[config.mk]
export PLATFORM = ihp-sg13g2
export DESIGN_NAME = alu_multiciclo
export DESIGN_NICKNAME = d
export VERILOG_FILES = /design/src/rtl/alu_pkg.sv /design/src/rtl/mul_div_iter.sv /design/src/rtl/alu_multiciclo.sv
export SDC_FILE = /design/constraint.sdc
export NUM_CORES = 1
export LEC_CHECK = 0
export BUFFER_PORTS_ARGS = -buffer_cell sg13g2_buf_2
export CAP_MARGIN = 40
export CORE_ASPECT_RATIO = 2
export CORE_MARGIN = 35
export CORE_UTILIZATION = 51
export DETAILED_ROUTE_END_ITERATION = 8
export GPL_TIMING_DRIVEN = 0
export PLACE_DENSITY = 0.71
export SYNTH_ARGS = -nofsm -noshare
export SYNTH_HDL_FRONTEND = slang
export SYNTH_SLANG_ARGS = --single-unit
[constraint.sdc]
create_clock -name clk -period 3 [get_ports clk]
set_clock_uncertainty 0.05 [all_clocks]
set_input_delay 0.15 -clock clk [delete_from_list [all_inputs] [get_ports clk]]
set_output_delay 0.15 -clock clk [all_outputs]
set_load 0.02 [all_outputs]
[src/rtl/alu_pkg.sv]
// Shared definitions for the multi-cycle ALU: opcode encodings, FSM states and engine modes.
package alu_pkg;

    localparam int WIDTH_DEF = 32;

    localparam logic [2:0] OP_AND  = 3'b000;
    localparam logic [2:0] OP_OR   = 3'b001;
    localparam logic [2:0] OP_ADD  = 3'b010;
    localparam logic [2:0] OP_MULU = 3'b011;
    localparam logic [2:0] OP_DIVU = 3'b100;
    localparam logic [2:0] OP_REMU = 3'b101;
    localparam logic [2:0] OP_SUB  = 3'b110;
    localparam logic [2:0] OP_SLT  = 3'b111;

    typedef enum logic {IDLE, RUN} state_t;
    typedef enum logic {MODE_MUL, MODE_DIV} mode_t;

    function automatic logic is_div(input logic [2:0] op);
        return (op == OP_DIVU) || (op == OP_REMU);
    endfunction

endpackage

[src/rtl/mul_div_iter.sv]
// Iterative engine: shift-add unsigned multiply or restoring unsigned divide, one bit per step.
module mul_div_iter
    import alu_pkg::*;
#(
    parameter int WIDTH = WIDTH_DEF
) (
    input  logic             clk,
    input  logic             rst,
    input  logic             load,
    input  mode_t            mode,
    input  logic [WIDTH-1:0] a,
    input  logic [WIDTH-1:0] b,
    input  logic             step_en,
    output logic             last_step,
    output logic [WIDTH-1:0] quot_prod,
    output logic [WIDTH-1:0] remainder
);

    localparam int CW = (WIDTH > 1) ? $clog2(WIDTH) : 1;

    mode_t            mode_q;
    logic [CW-1:0]    cnt;
    logic [WIDTH-1:0] acc;    // product accumulator / partial remainder
    logic [WIDTH-1:0] opnd;   // multiplicand (shifted left) / divisor
    logic [WIDTH-1:0] shreg;  // multiplier (shifted right) / dividend becoming quotient

    logic [WIDTH-1:0] acc_mul;
    logic [WIDTH:0]   shifted;
    logic [WIDTH:0]   diff;
    logic             qbit;
    logic [WIDTH-1:0] rem_n;
    logic [WIDTH-1:0] quo_n;

    // Outputs are the values after the step being performed this cycle, so the
    // top level can capture the final answer on the same edge as the last step.
    always_comb begin
        acc_mul = acc + (shreg[0] ? opnd : '0);
        shifted = {acc, shreg[WIDTH-1]};
        diff    = shifted - {1'b0, opnd};
        qbit    = ~diff[WIDTH];
        rem_n   = qbit ? diff[WIDTH-1:0] : shifted[WIDTH-1:0];
        quo_n   = {shreg[WIDTH-2:0], qbit};
    end

    assign last_step = (cnt == CW'(WIDTH - 1));
    assign quot_prod = (mode_q == MODE_MUL) ? acc_mul : quo_n;
    assign remainder = rem_n;

    // NOTE: state registers use non-blocking assignments so every flop samples
    // the pre-edge values of its neighbours, independent of statement order.
    always_ff @(posedge clk) begin
        if (rst) begin
            mode_q <= MODE_MUL;
            cnt    <= '0;
            acc    <= '0;
            opnd   <= '0;
            shreg  <= '0;
        end else if (load) begin
            mode_q <= mode;
            cnt    <= '0;
            acc    <= '0;
            opnd   <= (mode == MODE_MUL) ? a : b;
            shreg  <= (mode == MODE_MUL) ? b : a;
        end else if (step_en) begin
            cnt <= cnt + 1'b1;
            if (mode_q == MODE_MUL) begin
                acc   <= acc_mul;
                opnd  <= opnd << 1;
                shreg <= shreg >> 1;
            end else begin
                acc   <= rem_n;
                shreg <= quo_n;
            end
        end
    end

endmodule

[src/rtl/alu_multiciclo.sv]
// Multi-cycle ALU: single-cycle logic/add/sub/slt, iterative MULU/DIVU/REMU with start/busy/done.
module alu_multiciclo
    import alu_pkg::*;
#(
    parameter int WIDTH = WIDTH_DEF
) (
    input  logic             clk,
    input  logic             rst,
    input  logic             start,
    input  logic [2:0]       op,
    input  logic [WIDTH-1:0] a,
    input  logic [WIDTH-1:0] b,
    output logic [WIDTH-1:0] result,
    output logic             zero,
    output logic             busy,
    output logic             done,
    output logic             div_by_zero
);

    state_t           state, state_n;
    logic [2:0]       op_q;
    logic [WIDTH-1:0] fast_res;
    logic [WIDTH-1:0] result_n;
    logic             done_n;
    logic             dbz_n;
    logic             load;
    logic             step_en;
    mode_t            mode;
    logic             last_step;
    logic [WIDTH-1:0] quot_prod;
    logic [WIDTH-1:0] remainder;

    mul_div_iter #(.WIDTH(WIDTH)) u_engine (
        .clk       (clk),
        .rst       (rst),
        .load      (load),
        .mode      (mode),
        .a         (a),
        .b         (b),
        .step_en   (step_en),
        .last_step (last_step),
        .quot_prod (quot_prod),
        .remainder (remainder)
    );

    always_comb begin
        fast_res = '0;
        case (op)
            OP_AND:  fast_res = a & b;
            OP_OR:   fast_res = a | b;
            OP_ADD:  fast_res = a + b;
            OP_SUB:  fast_res = a - b;
            OP_SLT:  fast_res = {{(WIDTH-1){1'b0}}, ($signed(a) < $signed(b))};
            default: fast_res = '0;
        endcase
    end

    // NOTE: every signal gets its default before the case so no path can
    // leave one unassigned, which would otherwise infer a latch.
    always_comb begin
        state_n  = state;
        result_n = result;
        done_n   = 1'b0;
        dbz_n    = div_by_zero;
        load     = 1'b0;
        step_en  = 1'b0;
        mode     = MODE_MUL;
        case (state)
            IDLE: begin
                if (start) begin
                    dbz_n = 1'b0;
                    if (is_div(op) && (b == '0)) begin
                        result_n = (op == OP_DIVU) ? '1 : a;
                        dbz_n    = 1'b1;
                        done_n   = 1'b1;
                    end else if (op == OP_MULU || is_div(op)) begin
                        load    = 1'b1;
                        mode    = (op == OP_MULU) ? MODE_MUL : MODE_DIV;
                        state_n = RUN;
                    end else begin
                        result_n = fast_res;
                        done_n   = 1'b1;
                    end
                end
            end
            RUN: begin
                step_en = 1'b1;
                if (last_step) begin
                    result_n = (op_q == OP_REMU) ? remainder : quot_prod;
                    done_n   = 1'b1;
                    state_n  = IDLE;
                end
            end
            default: state_n = IDLE;
        endcase
    end

    always_ff @(posedge clk) begin
        if (rst) begin
            state       <= IDLE;
            op_q        <= OP_AND;
            result      <= '0;
            done        <= 1'b0;
            div_by_zero <= 1'b0;
        end else begin
            state       <= state_n;
            result      <= result_n;
            done        <= done_n;
            div_by_zero <= dbz_n;
            if (load) op_q <= op;
        end
    end

    assign busy = (state == RUN);
    assign zero = (result == '0);

endmodule

==> results of run 1 <==
-- cell families (layout without fill, tap and decap cells) --
group	count (synthesis)	after routing
AND/OR/NAND/NOR	1107	1107
other	1	140
AO/OA/AOI/OAI	794	794
flip-flops	140	140
buffers and inverters	463	916
multiplexers	69	69
XOR/XNOR	173	173
-- sequential cells by signal, indices dropped and copies added (netlist names) --
| name | count |
|---|---|
| busy | 1 |
| div_by_zero | 1 |
| done | 1 |
| op_q | 3 |
| result | 32 |
| u_engine.acc | 32 |
| u_engine.cnt | 5 |
| u_engine.mode_q | 1 |
| u_engine.opnd | 32 |
| u_engine.shreg | 32 |
-- power breakdown --
part / total (µW) / switching, µW / internal [µW]
Combinational: 2710 / 1550 / 1160
Sequential: 2750 / 63.5 / 2690
Clock: 3270 / 897 / 2380
Total: 8730 / 2510 / 6220
-- worst max-delay path: cells and delay by family, from the launching register on --
| kind | cells | cell delay (ns) |
|---|---|---|
| DFF | 1 | 0.18 |
| xor gates and xnor gates | 1 | 0.15 |
| AOI/OAI and AO/OA | 10 | 0.98 |
| buffers and inverters | 14 | 1.36 |
| and+or+nand+nor | 6 | 0.70 |
-- routing by layer --
layer | share of wire [%] | GRT usage, % | up-vias
Metal5 | 0.28 | 0 | -
Metal4 | 26 | 9.13 | 109
Metal3 | 33 | 17.3 | 2471
Metal2 | 41 | 36.2 | 11100
Metal1 | - | - | 10600
-- cell usage in the layout, fill, tap and decap left out, types with 12 or more instances in the layout --
cell type,instances
buf_4,12
tiehi,140
nor2_1,285
buf_1,568
inv_1,105
and2_1,57
nand3_1,91
mux2_1,68
nor2b_1,29
nand2b_1,69
nand4_1,29
dfrbpq_1,128
xnor2_1,140
or4_1,12
xor2_1,33
buf_8,51
nand3b_1,17
buf_16,73
nand2_1,267
or3_1,14
nor2_2,30
a22oi_1,46
or2_1,39
and3_1,14
a221oi_1,127
nor3_1,83
a21oi_1,223
buf_2,95
dfrbpq_2,12
nor4_1,30
a21oi_2,24
o21ai_1,315
a21o_1,58
-- how the worst max path moves through the flow --
| stage | startpoint | end | slack (ns) | cells after the start |
|---|---|---|---|---|
| after floorplan | u_engine.acc[0] | u_engine.acc[30] | 0.006 | 24 |
| after global placement | u_engine.opnd[0] | result[0] | -1.0 | 24 |
| after detailed placement | u_engine.opnd[0] | result[0] | -1.62 | 26 |
| after CTS | u_engine.opnd[0] | result[31] | -0.56 | 24 |
| after global routing | u_engine.opnd[5] | u_engine.acc[27] | -0.79 | 29 |
| final | u_engine.opnd[6] | u_engine.acc[28] | -0.58 | 31 |
-- cell type report --
type	instances	area, µm²	share of cell area (%)
Sequential cell	140	6880	17.2
Multi-Input combinational cell	2143	21800	54.4
Buffer	339	3280	8.21
Clock buffer	49	2220	5.55
Tie cell	140	1020	2.54
Timing Repair Buffer	411	4170	10.4
Inverter	105	608	1.52
Clock inverter	12	65.3	0.163
-- per-stage QoR --
stage	hold WS [ns]	std cells	cell area, µm²	setup WS (ns)
final	0.119	3339	40000	-0.581
after global routing	0.0917	3339	40000	-0.791
after detailed placement	0.244	3153	35500	-1.62
after CTS	0.0809	3303	39200	-0.561
after floorplan	0.247	2886	33400	0.00650
after global placement	0.241	2936	33900	-0.996
-- what timing repair did --
| item | 4_1_cts | 5_1_grt |
|---|---|---|
| setup buffers | 103 | 54 |
| hold endpoints to repair | 0 | 0 |
| pin swaps | 130 | 110 |
| endpoints found under the setup margin | 66 | 66 |
| gates resized for setup | 161 | 84 |
| gates cloned | 0 | 0 |
==> summary.txt, run 1 <==
Status
  – Status: finished with violations
  – Failing checks: fanout limit, setup timing

Detailed routing
  – Drt wl/cell: 37.7 µm
  – Wl on Metal2: 51.4 mm
  – Drt drc: 0
  – Vias/cell: 7.30
  – Via count: 24,400
  – Drt initial violations: 2,947
  – DRT Wirelength: 126 mm
  – Antenna Nets Post-Route: 0
  – Metal4 Wirelength: 32.4 mm
  – Pre-antenna DRT Iters: 5
  – Metal3 routed WL: 41.7 mm

Power
  – Final Power: 8730 µW
  – P_leak: 1.67 µW
  – Pwr/cell area: 218 nW/µm²
  – Peak VDD IR: 0.00766 V

Worst setup path
  – RR Endpoint: u_engine.acc[28]
  – RR Startpoint: u_engine.opnd[6]
  – Crit path required time: 3.11 ns
  – Startpoint Class: flop
  – Arrival time at the worst endpoint: 3.69 ns
  – Crit-path max cell delay: 0.19 ns
  – FF-to-FF path depth: 31
  – CP max FO: 8
  – R2R Setup Slk: -0.58 ns
  – CP Class: flop to flop
  – Slowest CP cell: or4_1
  – CP Capture Type: flop
  – Crit path top cell by count: buf_2

Logic synthesis
  – Yosys cell types: 40
  – Ys Warns: 1
  – Synth Register Bits: 140
  – Cell with the most instances after synthesis: o21ai_1
  – Top-area cell type share of the netlist area: 21.2%
  – Syn Inst Count: 2,747
  – Seq/Total Area, Yosys: 21.2%
  – Post-synthesis simple-gate area fraction: 29.1%
  – Largest family of logic cells by synthesized area: simple AND/OR/NAND/NOR gates
  – Mux cell area share after synthesis: 3.87%
  – Main synth FF type: dfrbpq_1
  – Syn Area/Cell: 11.8 µm²
  – XOR/XNOR Fraction of Synth Area: 7.75%
  – Commonest cells post-synth: o21ai_1 (315), nor2_1 (311), buf_1 (289)
  – Area leader, netlist: dfrbpq_1
  – Post-synthesis cell area: 32,400 µm²
  – Synth area leaders: dfrbpq_1 (21%), o21ai_1 (8.8%), nor2_1 (7.0%)
  – Compound-cell area share of the yosys netlist: 25.3%

Floorplan
  – # rows: 93
  – # IOs: 106
  – Die area: 106,000 µm²
  – Core Region: 62,600 µm²
  – Horiz. Die Dim: 248 µm
  – # Taps: 0
  – Initial Util: 51.8%
  – Die height: 427 µm

GRT
  – Global-route wire length before repair: 174 mm
  – GRT Resource Usage Total: 15.0%
  – Overflow after GRT: 0
  – Largest net degree at the start of global routing: 17
  – Vias in the first global route: 21,300
  – Initial antenna violation count: 0

STA
  – RSZ-0062 raised after global routing: true
  – Max-fanout violation count: 1
  – Fin. max-slew vios: 0
  – Setup ws final: -0.581 ns
  – Fmax: 279 MHz
  – Final setup vio count: 65
  – Tcrit/Tclk final: 119%
  – Worst slew pin tran: 0.722 ns
  – Final Hold Fails: 0
  – Slew headroom: 71.2%
  – Sum Neg Setup Slack: -29.37 ns
  – Final critical-path required period: 3.58 ns

Min path
  – Hold Path End: u_engine.shreg[1]
  – Class of the worst hold path: input pin to flop
  – HP Start: a[1]
  – Cell depth of the worst hold path: 5

Finish
  – Area grow syn2layout: 23.4%
  – Diodes inserted: 0
  – Nets@finish: 3,399
  – Fraction of layout cells with a size suffix above 1: 10.4%
  – Fin util: 63.9%
  – Fill cells: 3,360

CTS
  – CTS tree: built
  – Hold-fix buffers at CTS: 0
  – Clk slew on worst S/H paths: 0.02 ns
  – Clk buf depth: 3
  – Htree depth: 5
  – Inserted Clock Buffers: 49
  – # clock sinks: 140
  – Worst-Skew Late Latency: 0.30 ns
  – Root buf cell: buf_16

Placement
  – RePlAce Congestion: 0.562
  – Final HPWL DP: 103 mm
  – PortBufs: 50

Flow run
  – Max cap viols: 0
Note: power is estimated with default switching activity, not from simulation.
==> run 2: changes to the inputs <==
CORE_UTILIZATION = 58   (was 51)
PLACE_DENSITY = 0.79   (was 0.71)
==> run 2 against run 1 <==
Net effect:
- the flow still finishes with violations (fanout limit, setup timing)
- die area down 9.4%
- flip-flop and latch count unchanged
- total power down 1.6%
- sequential power about the same
- maximum frequency up 0.12%
- largest cell class unchanged
- largest power group unchanged
- highest routed layer unchanged
==> summary.txt, run 2 (synthesized netlist as in run 1, its figures left out) <==
Status
  – Status: finished with violations (unchanged)
  – Failing checks: fanout limit, setup timing (unchanged)

CTS
  – Worst-Skew Late Latency: 0.30 ns (about the same)
  – Clk slew on worst S/H paths: 0.02 ns (about the same)
  – CTS tree: built (unchanged)
  – Htree depth: 5 (unchanged)
  – Inserted Clock Buffers: 49 (unchanged)
  – Root buf cell: buf_16 (unchanged)
  – Clk buf depth: 3 (unchanged)
  – # clock sinks: 140 (unchanged)

Placement
  – Pre-CTS WS: -1.53 ns (was -1.62 ns)
  – RePlAce Congestion: 0.557 (was 0.562)
  – Final HPWL DP: 99.7 mm (was 103 mm)
  – PortBufs: 50 (unchanged)

GRT
  – Vias in the first global route: 21,600 (was 21,300)
  – Initial antenna violation count: 0 (unchanged)
  – Global-route wire length before repair: 173 mm (was 174 mm)
  – Largest net degree at the start of global routing: 17 (unchanged)
  – GRT Resource Usage Total: 16.5% (was 15.0%)
  – Overflow after GRT: 0 (unchanged)

Detailed routing
  – Drt drc: 0 (unchanged)
  – Drt initial violations: 3,282 (was 2,947)
  – Via count: 24,900 (was 24,400)
  – DRT Wirelength: 126 mm (about the same)
  – Drt wl/cell: 38.0 µm (was 37.7 µm)
  – Pre-antenna DRT Iters: 6 (was 5)
  – Antenna Nets Post-Route: 0 (unchanged)
  – Vias/cell: 7.52 (was 7.30)

STA
  – Worst slew pin tran: 0.658 ns (was 0.722 ns)
  – Final hold slack: 0.126 ns (was 0.119 ns)
  – RSZ-0062 raised after global routing: true (unchanged)
  – Fmax: 280 MHz (was 279 MHz)
  – Fin. max-slew vios: 0 (unchanged)
  – Tcrit/Tclk final: 119% (about the same)
  – Final critical-path required period: 3.58 ns (about the same)
  – Slew headroom: 73.7% (was 71.2%)
  – Setup ws final: -0.577 ns (was -0.581 ns)
  – Max-fanout violation count: 1 (unchanged)
  – Final setup vio count: 65 (unchanged)
  – Final Hold Fails: 0 (unchanged)

Floorplan
  – # Taps: 0 (unchanged)
  – Initial Util: 59.0% (was 51.8%)
  – Horiz. Die Dim: 237 µm (was 248 µm)
  – Core Region: 54,900 µm² (was 62,600 µm²)
  – Die height: 404 µm (was 427 µm)
  – Die area: 95,900 µm² (was 106,000 µm²)
  – # IOs: 106 (unchanged)
  – # rows: 87 (was 93)

Finish
  – Commonest non-fill, non-tap cell in the layout: buf_1 (unchanged)
  – Diodes inserted: 0 (unchanged)
  – Nets@finish: 3,365 (was 3,399)
  – Fraction of layout cells with a size suffix above 1: 9.95% (was 10.4%)
  – Most frequent cells in the layout: buf_1 (552), o21ai_1 (315), nor2_1 (285), nand2_1 (268), a21oi_1 (222) (was buf_1 (568), o21ai_1 (315), nor2_1 (285), nand2_1 (267), a21oi_1 (223))
  – Area grow syn2layout: 22.0% (was 23.4%)
  – Fill cells: 2,666 (was 3,360)
  – Fin util: 72.0% (was 63.9%)

Worst setup path
  – CP Capture Type: flop (unchanged)
  – CP Launch Point: u_engine.shreg[31] (was u_engine.opnd[6])
  – CP max FO: 6 (was 8)
  – CP Class: flop to flop (unchanged)
  – Startpoint Class: flop (unchanged)
  – Crit path required time: 3.07 ns (was 3.11 ns)
  – RR Startpoint: u_engine.shreg[31] (was u_engine.opnd[6])
  – Arrival time at the worst endpoint: 3.65 ns (was 3.69 ns)

Min path
  – Class of the worst hold path: input pin to flop (unchanged)
  – HP Start: a[1] (unchanged)

Power
  – Peak VDD IR: 0.00637 V (was 0.00766 V)
  – P_leak: 1.23 µW (was 1.67 µW)
  – Pwr/cell area: 217 nW/µm² (was 218 nW/µm²)

Flow run
  – Max cap viols: 0 (unchanged)
## run 2: cell types whose count changed in the layout (fill, tap and decap cells not counted), moves of 5 or more
| cell | previous run | this run |
|---|---|---|
| buf_4 | 12 | 17 |
| buf_1 | 568 | 552 |
| buf_2 | 95 | 86 |
| buf_8 | 51 | 37 |
## run 2: final timing paths
check                                          to  slack [ns]  cells past startpoint
worst max-delay path              u_engine.acc[8]       -0.58                     26
worst min-delay path            u_engine.shreg[1]        0.13                      5
worst max register to register    u_engine.acc[8]       -0.58                     26
worst min register to register          result[0]        0.25                      2
## run 2: critical path: stages (launching register included)
cell,delay (ns)
dfrbpq_1,0.17
buf_1,0.17
nor2b_2,0.11
a221oi_1,0.23
o21ai_1,0.12
buf_2,0.11
a21o_1,0.13
o21ai_1,0.10
o21ai_1,0.12
buf_2,0.11
o21ai_1,0.05
buf_2,0.13
buf_1,0.08
a22oi_1,0.11
nor3_1,0.20
a21oi_2,0.12
o21ai_1,0.17
a21oi_2,0.10
xnor2_1,0.14
buf_4,0.16
buf_16,0.09
buf_4,0.09
buf_8,0.06
nor2_2,0.04
xnor2_1,0.11
a21o_1,0.14
o21ai_1,0.18
## run 2: routing by layer
| layer | track usage [%] | wire length [µm] | up-vias |
|---|---|---|---|
| Metal1 | - | - | 10600 |
| Metal3 | 19.3 | 41800 | 2859 |
| Metal4 | 10.2 | 34800 | 198 |
| Metal2 | 39.4 | 48400 | 11200 |
| Metal5 | 0 | 695 | - |
## run 2: cell type report
cell class | instances | area [µm²] | share of cell area (%)
Sequential cell | 140 | 6880 | 17.4
Inverter | 105 | 606 | 1.53
Buffer | 339 | 3270 | 8.26
Clock inverter | 12 | 65.3 | 0.165
Clock buffer | 49 | 2220 | 5.62
Tie cell | 140 | 1020 | 2.57
Timing Repair Buffer | 377 | 3730 | 9.42
Multi-Input combinational cell | 2143 | 21800 | 55.0
## run 2: power by group
part / switching, µW / internal (µW) / total [µW]
clock network: 893 / 2380 / 3270
registers: 65.8 / 2690 / 2750
logic: 1540 / 1040 / 2580
total: 2500 / 6100 / 8600
## run 2: repair_timing
item / in CTS / in global routing
endpoints found under the hold margin: 0 / 0
endpoints found under the setup margin: 66 / 66
setup buffers: 74 / 46
resized for setup: 159 / 56
hold buffers: 0 / 0
cloned: 0 / 0
pin swaps: 121 / 99
## run 2: per-stage QoR
step | TNS, ns | area [µm²] | std cells | power [µW]
after CTS | -20.89 | 39200 | 3280 | 8350
after global placement | -37.75 | 33900 | 2936 | 4600
after detailed placement | -72.06 | 35500 | 3153 | 4760
after global routing | -36.77 | 39600 | 3305 | 8780
after floorplan | 0 | 33400 | 2886 | 4090
final | -27.46 | 39600 | 3305 | 8600
==> run 3: changes to the inputs <==
CORE_UTILIZATION = 45   (was 58)
PLACE_DENSITY = unset   (was 0.79)
SETUP_SLACK_MARGIN = 0.05   (was unset)
==> run 3 against run 2 <==
Net effect:
- the run still ends with fanout limit, setup timing unresolved
- flip-flop and latch count did not move
- global-route usage fell by 2.5 points
- core utilization down 16 points
- register-to-register slack worse by 0.16 ns
- highest routed layer unchanged
- sequential share of layout area shrank 0.22 points
==> summary.txt, run 3 (synthesized netlist as in run 1, its figures left out) <==
Power
  – Power Internal: 6090 µW (was 6100 µW)
  – Clock share of power: 38.3% (was 38.0%)
  – Part of the power in registers: 32.0% (about the same)
  – Peak VDD IR: 0.00506 V (was 0.00637 V)
  – Pwr/cell area: 214 nW/µm² (was 217 nW/µm²)
  – Final Power: 8580 µW (was 8600 µW)
  – Combinational share of power: 29.7% (was 30.0%)
  – P_leak: 2.17 µW (was 1.23 µW)
  – Switching share of power: 29.0% (was 29.1%)
  – P_sw: 2490 µW (was 2500 µW)

Floorplan
  – # rows: 99 (was 87)
  – Horiz. Die Dim: 260 µm (was 237 µm)
  – Initial Util: 45.7% (was 59.0%)
  – Die area: 117,000 µm² (was 95,900 µm²)
  – Die height: 450 µm (was 404 µm)
  – # Taps: 0 (unchanged)
  – # IOs: 106 (unchanged)
  – Core Region: 71,000 µm² (was 54,900 µm²)

STA
  – Fin. max-slew vios: 0 (unchanged)
  – Worst slew pin tran: 0.741 ns (was 0.658 ns)
  – Tcrit/Tclk final: 124% (was 119%)
  – Final Hold Fails: 0 (unchanged)
  – RSZ-0062 raised after global routing: true (unchanged)
  – Fmax: 268 MHz (was 280 MHz)
  – Setup ws final: -0.733 ns (was -0.577 ns)
  – Final critical-path required period: 3.73 ns (was 3.58 ns)
  – Slew headroom: 70.4% (was 73.7%)
  – Final setup vio count: 65 (unchanged)
  – Max-fanout violation count: 1 (unchanged)

CTS
  – # clock sinks: 140 (unchanged)
  – Hold-fix buffers at CTS: 0 (unchanged)
  – Root buf cell: buf_16 (unchanged)
  – Htree depth: 5 (unchanged)
  – CTS tree: built (unchanged)
  – Worst-Skew Late Latency: 0.30 ns (about the same)
  – Clk buf depth: 3 (unchanged)
  – Inserted Clock Buffers: 49 (unchanged)
  – Clk slew on worst S/H paths: 0.02 ns (about the same)

Worst setup path
  – FF-to-FF path depth: 28 (was 26)
  – Slowest CP cell: a221oi_1 (unchanged)
  – Crit path top cell by count: a221oi_1 (was o21ai_1)
  – Startpoint Class: flop (unchanged)
  – Arrival time at the worst endpoint: 3.84 ns (was 3.65 ns)
  – Crit path required time: 3.11 ns (was 3.07 ns)
  – Crit-path max cell delay: 0.23 ns (about the same)
  – CP Capture Type: flop (unchanged)
  – CP Class: flop to flop (unchanged)
  – CP max FO: 8 (was 6)

GRT
  – Largest net degree at the start of global routing: 17 (unchanged)
  – GRT Resource Usage Total: 14.0% (was 16.5%)
  – Global-route wire length before repair: 179 mm (was 173 mm)
  – Initial antenna violation count: 0 (unchanged)
  – Vias in the first global route: 21,500 (was 21,600)
  – Overflow after GRT: 0 (unchanged)

Placement
  – PortBufs: 50 (unchanged)
  – Final HPWL DP: 107 mm (was 99.7 mm)
  – Pre-CTS WS: -1.55 ns (was -1.53 ns)
  – Area after DPL: 35,500 µm² (about the same)
  – RePlAce Congestion: 0.578 (was 0.557)
  – DP Cell Count: 3,152 (was 3,153)

Detailed routing
  – Via count: 24,400 (was 24,900)
  – Drt wl/cell: 38.9 µm (was 38.0 µm)
  – Drt initial violations: 2,863 (was 3,282)
  – Metal4 Wirelength: 31.2 mm (was 34.8 mm)
  – Vias/cell: 7.28 (was 7.52)
  – Metal3 routed WL: 42.8 mm (was 41.8 mm)
  – Pre-antenna DRT Iters: 5 (was 6)
  – Antenna Nets Post-Route: 0 (unchanged)
  – DRT Wirelength: 130 mm (was 126 mm)
  – Wl on Metal2: 56.1 mm (was 48.4 mm)
  – Drt drc: 0 (unchanged)

Finish
  – Most frequent cells in the layout: buf_1 (586), o21ai_1 (315), nor2_1 (281), nand2_1 (268), a21oi_1 (220) (was buf_1 (552), o21ai_1 (315), nor2_1 (285), nand2_1 (268), a21oi_1 (222))
  – Nets@finish: 3,415 (was 3,365)
  – Fin util: 56.4% (was 72.0%)
  – Commonest non-fill, non-tap cell in the layout: buf_1 (unchanged)
  – Area grow syn2layout: 23.5% (was 22.0%)
  – Fill cells: 4,119 (was 2,666)
  – Final cell count without fillers: 3,355 (was 3,305)
  – Fraction of layout cells with a size suffix above 1: 10.3% (was 9.95%)
  – Diodes inserted: 0 (unchanged)
  – Post-route cell area: 40,000 µm² (was 39,600 µm²)

Min path
  – Class of the worst hold path: input pin to flop (unchanged)
  – Cell depth of the worst hold path: 4 (was 5)

Status
  – Failing checks: fanout limit, setup timing (unchanged)
  – Status: finished with violations (unchanged)

Flow run
  – Max cap viols: 0 (unchanged)
==> run 3: timing repair <==
action	4_1_cts	5_1_grt
pin swaps	122	93
resized for setup	156	55
cloned	0	0
setup buffers	153	32
endpoints found under the setup margin	66	66
==> run 3: final timing paths <==
| kind | slack (ns) | from | end |
|---|---|---|---|
| max | -0.73 | u_engine.acc[0] | u_engine.acc[28] |
| min | 0.15 | a[2] | u_engine.shreg[2] |
| max reg2reg | -0.73 | u_engine.acc[0] | u_engine.acc[28] |
| min reg2reg | 0.26 | result[0] | result[0] |
==> run 3: per-stage QoR <==
stage / TNS (ns) / hold WS, ns
6_report: -31.07 / 0.150
5_1_grt: -43.67 / 0.113
4_1_cts: -28.66 / 0.102
3_5_place_dp: -72.87 / 0.250
3_3_place_gp: -40.88 / 0.246
2_1_floorplan: 0 / 0.247
==> run 3: layer usage <==
| layer | part of all wire [%] | vias to the layer above | GRT usage, % |
|---|---|---|---|
| Metal5 | 0.16 | - | 0 |
| Metal1 | - | 10700 | - |
| Metal4 | 24 | 81 | 7.65 |
| Metal3 | 33 | 2335 | 15.9 |
| Metal2 | 43 | 11400 | 35.5 |
==> run 3: power by group through the flow <==
stage / clock network (µW) / logic [µW] / registers, µW
after floorplan: 0 / 1340 / 2750
after CTS: 3270 / 2350 / 2740
after global placement: 0 / 1890 / 2760
final: 3280 / 2550 / 2740
after detailed placement: 0 / 2050 / 2760
after global routing: 3360 / 2690 / 2750
==> run 3: layout make-up <==
| cell class | instances | area, µm² | area share [%] |
|---|---|---|---|
| inverters | 105 | 606 | 1.51 |
| plain buffers | 353 | 3610 | 9.01 |
| repair buffers | 413 | 3870 | 9.66 |
| clock inverters | 12 | 65.3 | 0.163 |
| clock buffers | 49 | 2220 | 5.55 |
| tie cells | 140 | 1020 | 2.54 |
| flip-flops and latches | 140 | 6870 | 17.2 |
| multi-input cells | 2143 | 21800 | 54.4 |
==> run 3: critical path, delay by kind of cell (launching register included) <==
kind,cells,cell delay (ns)
AO/OA/AOI/OAI,9,1.20
flip-flops,1,0.18
buffers and inverters,11,1.16
AND/OR/NAND/NOR,8,0.99
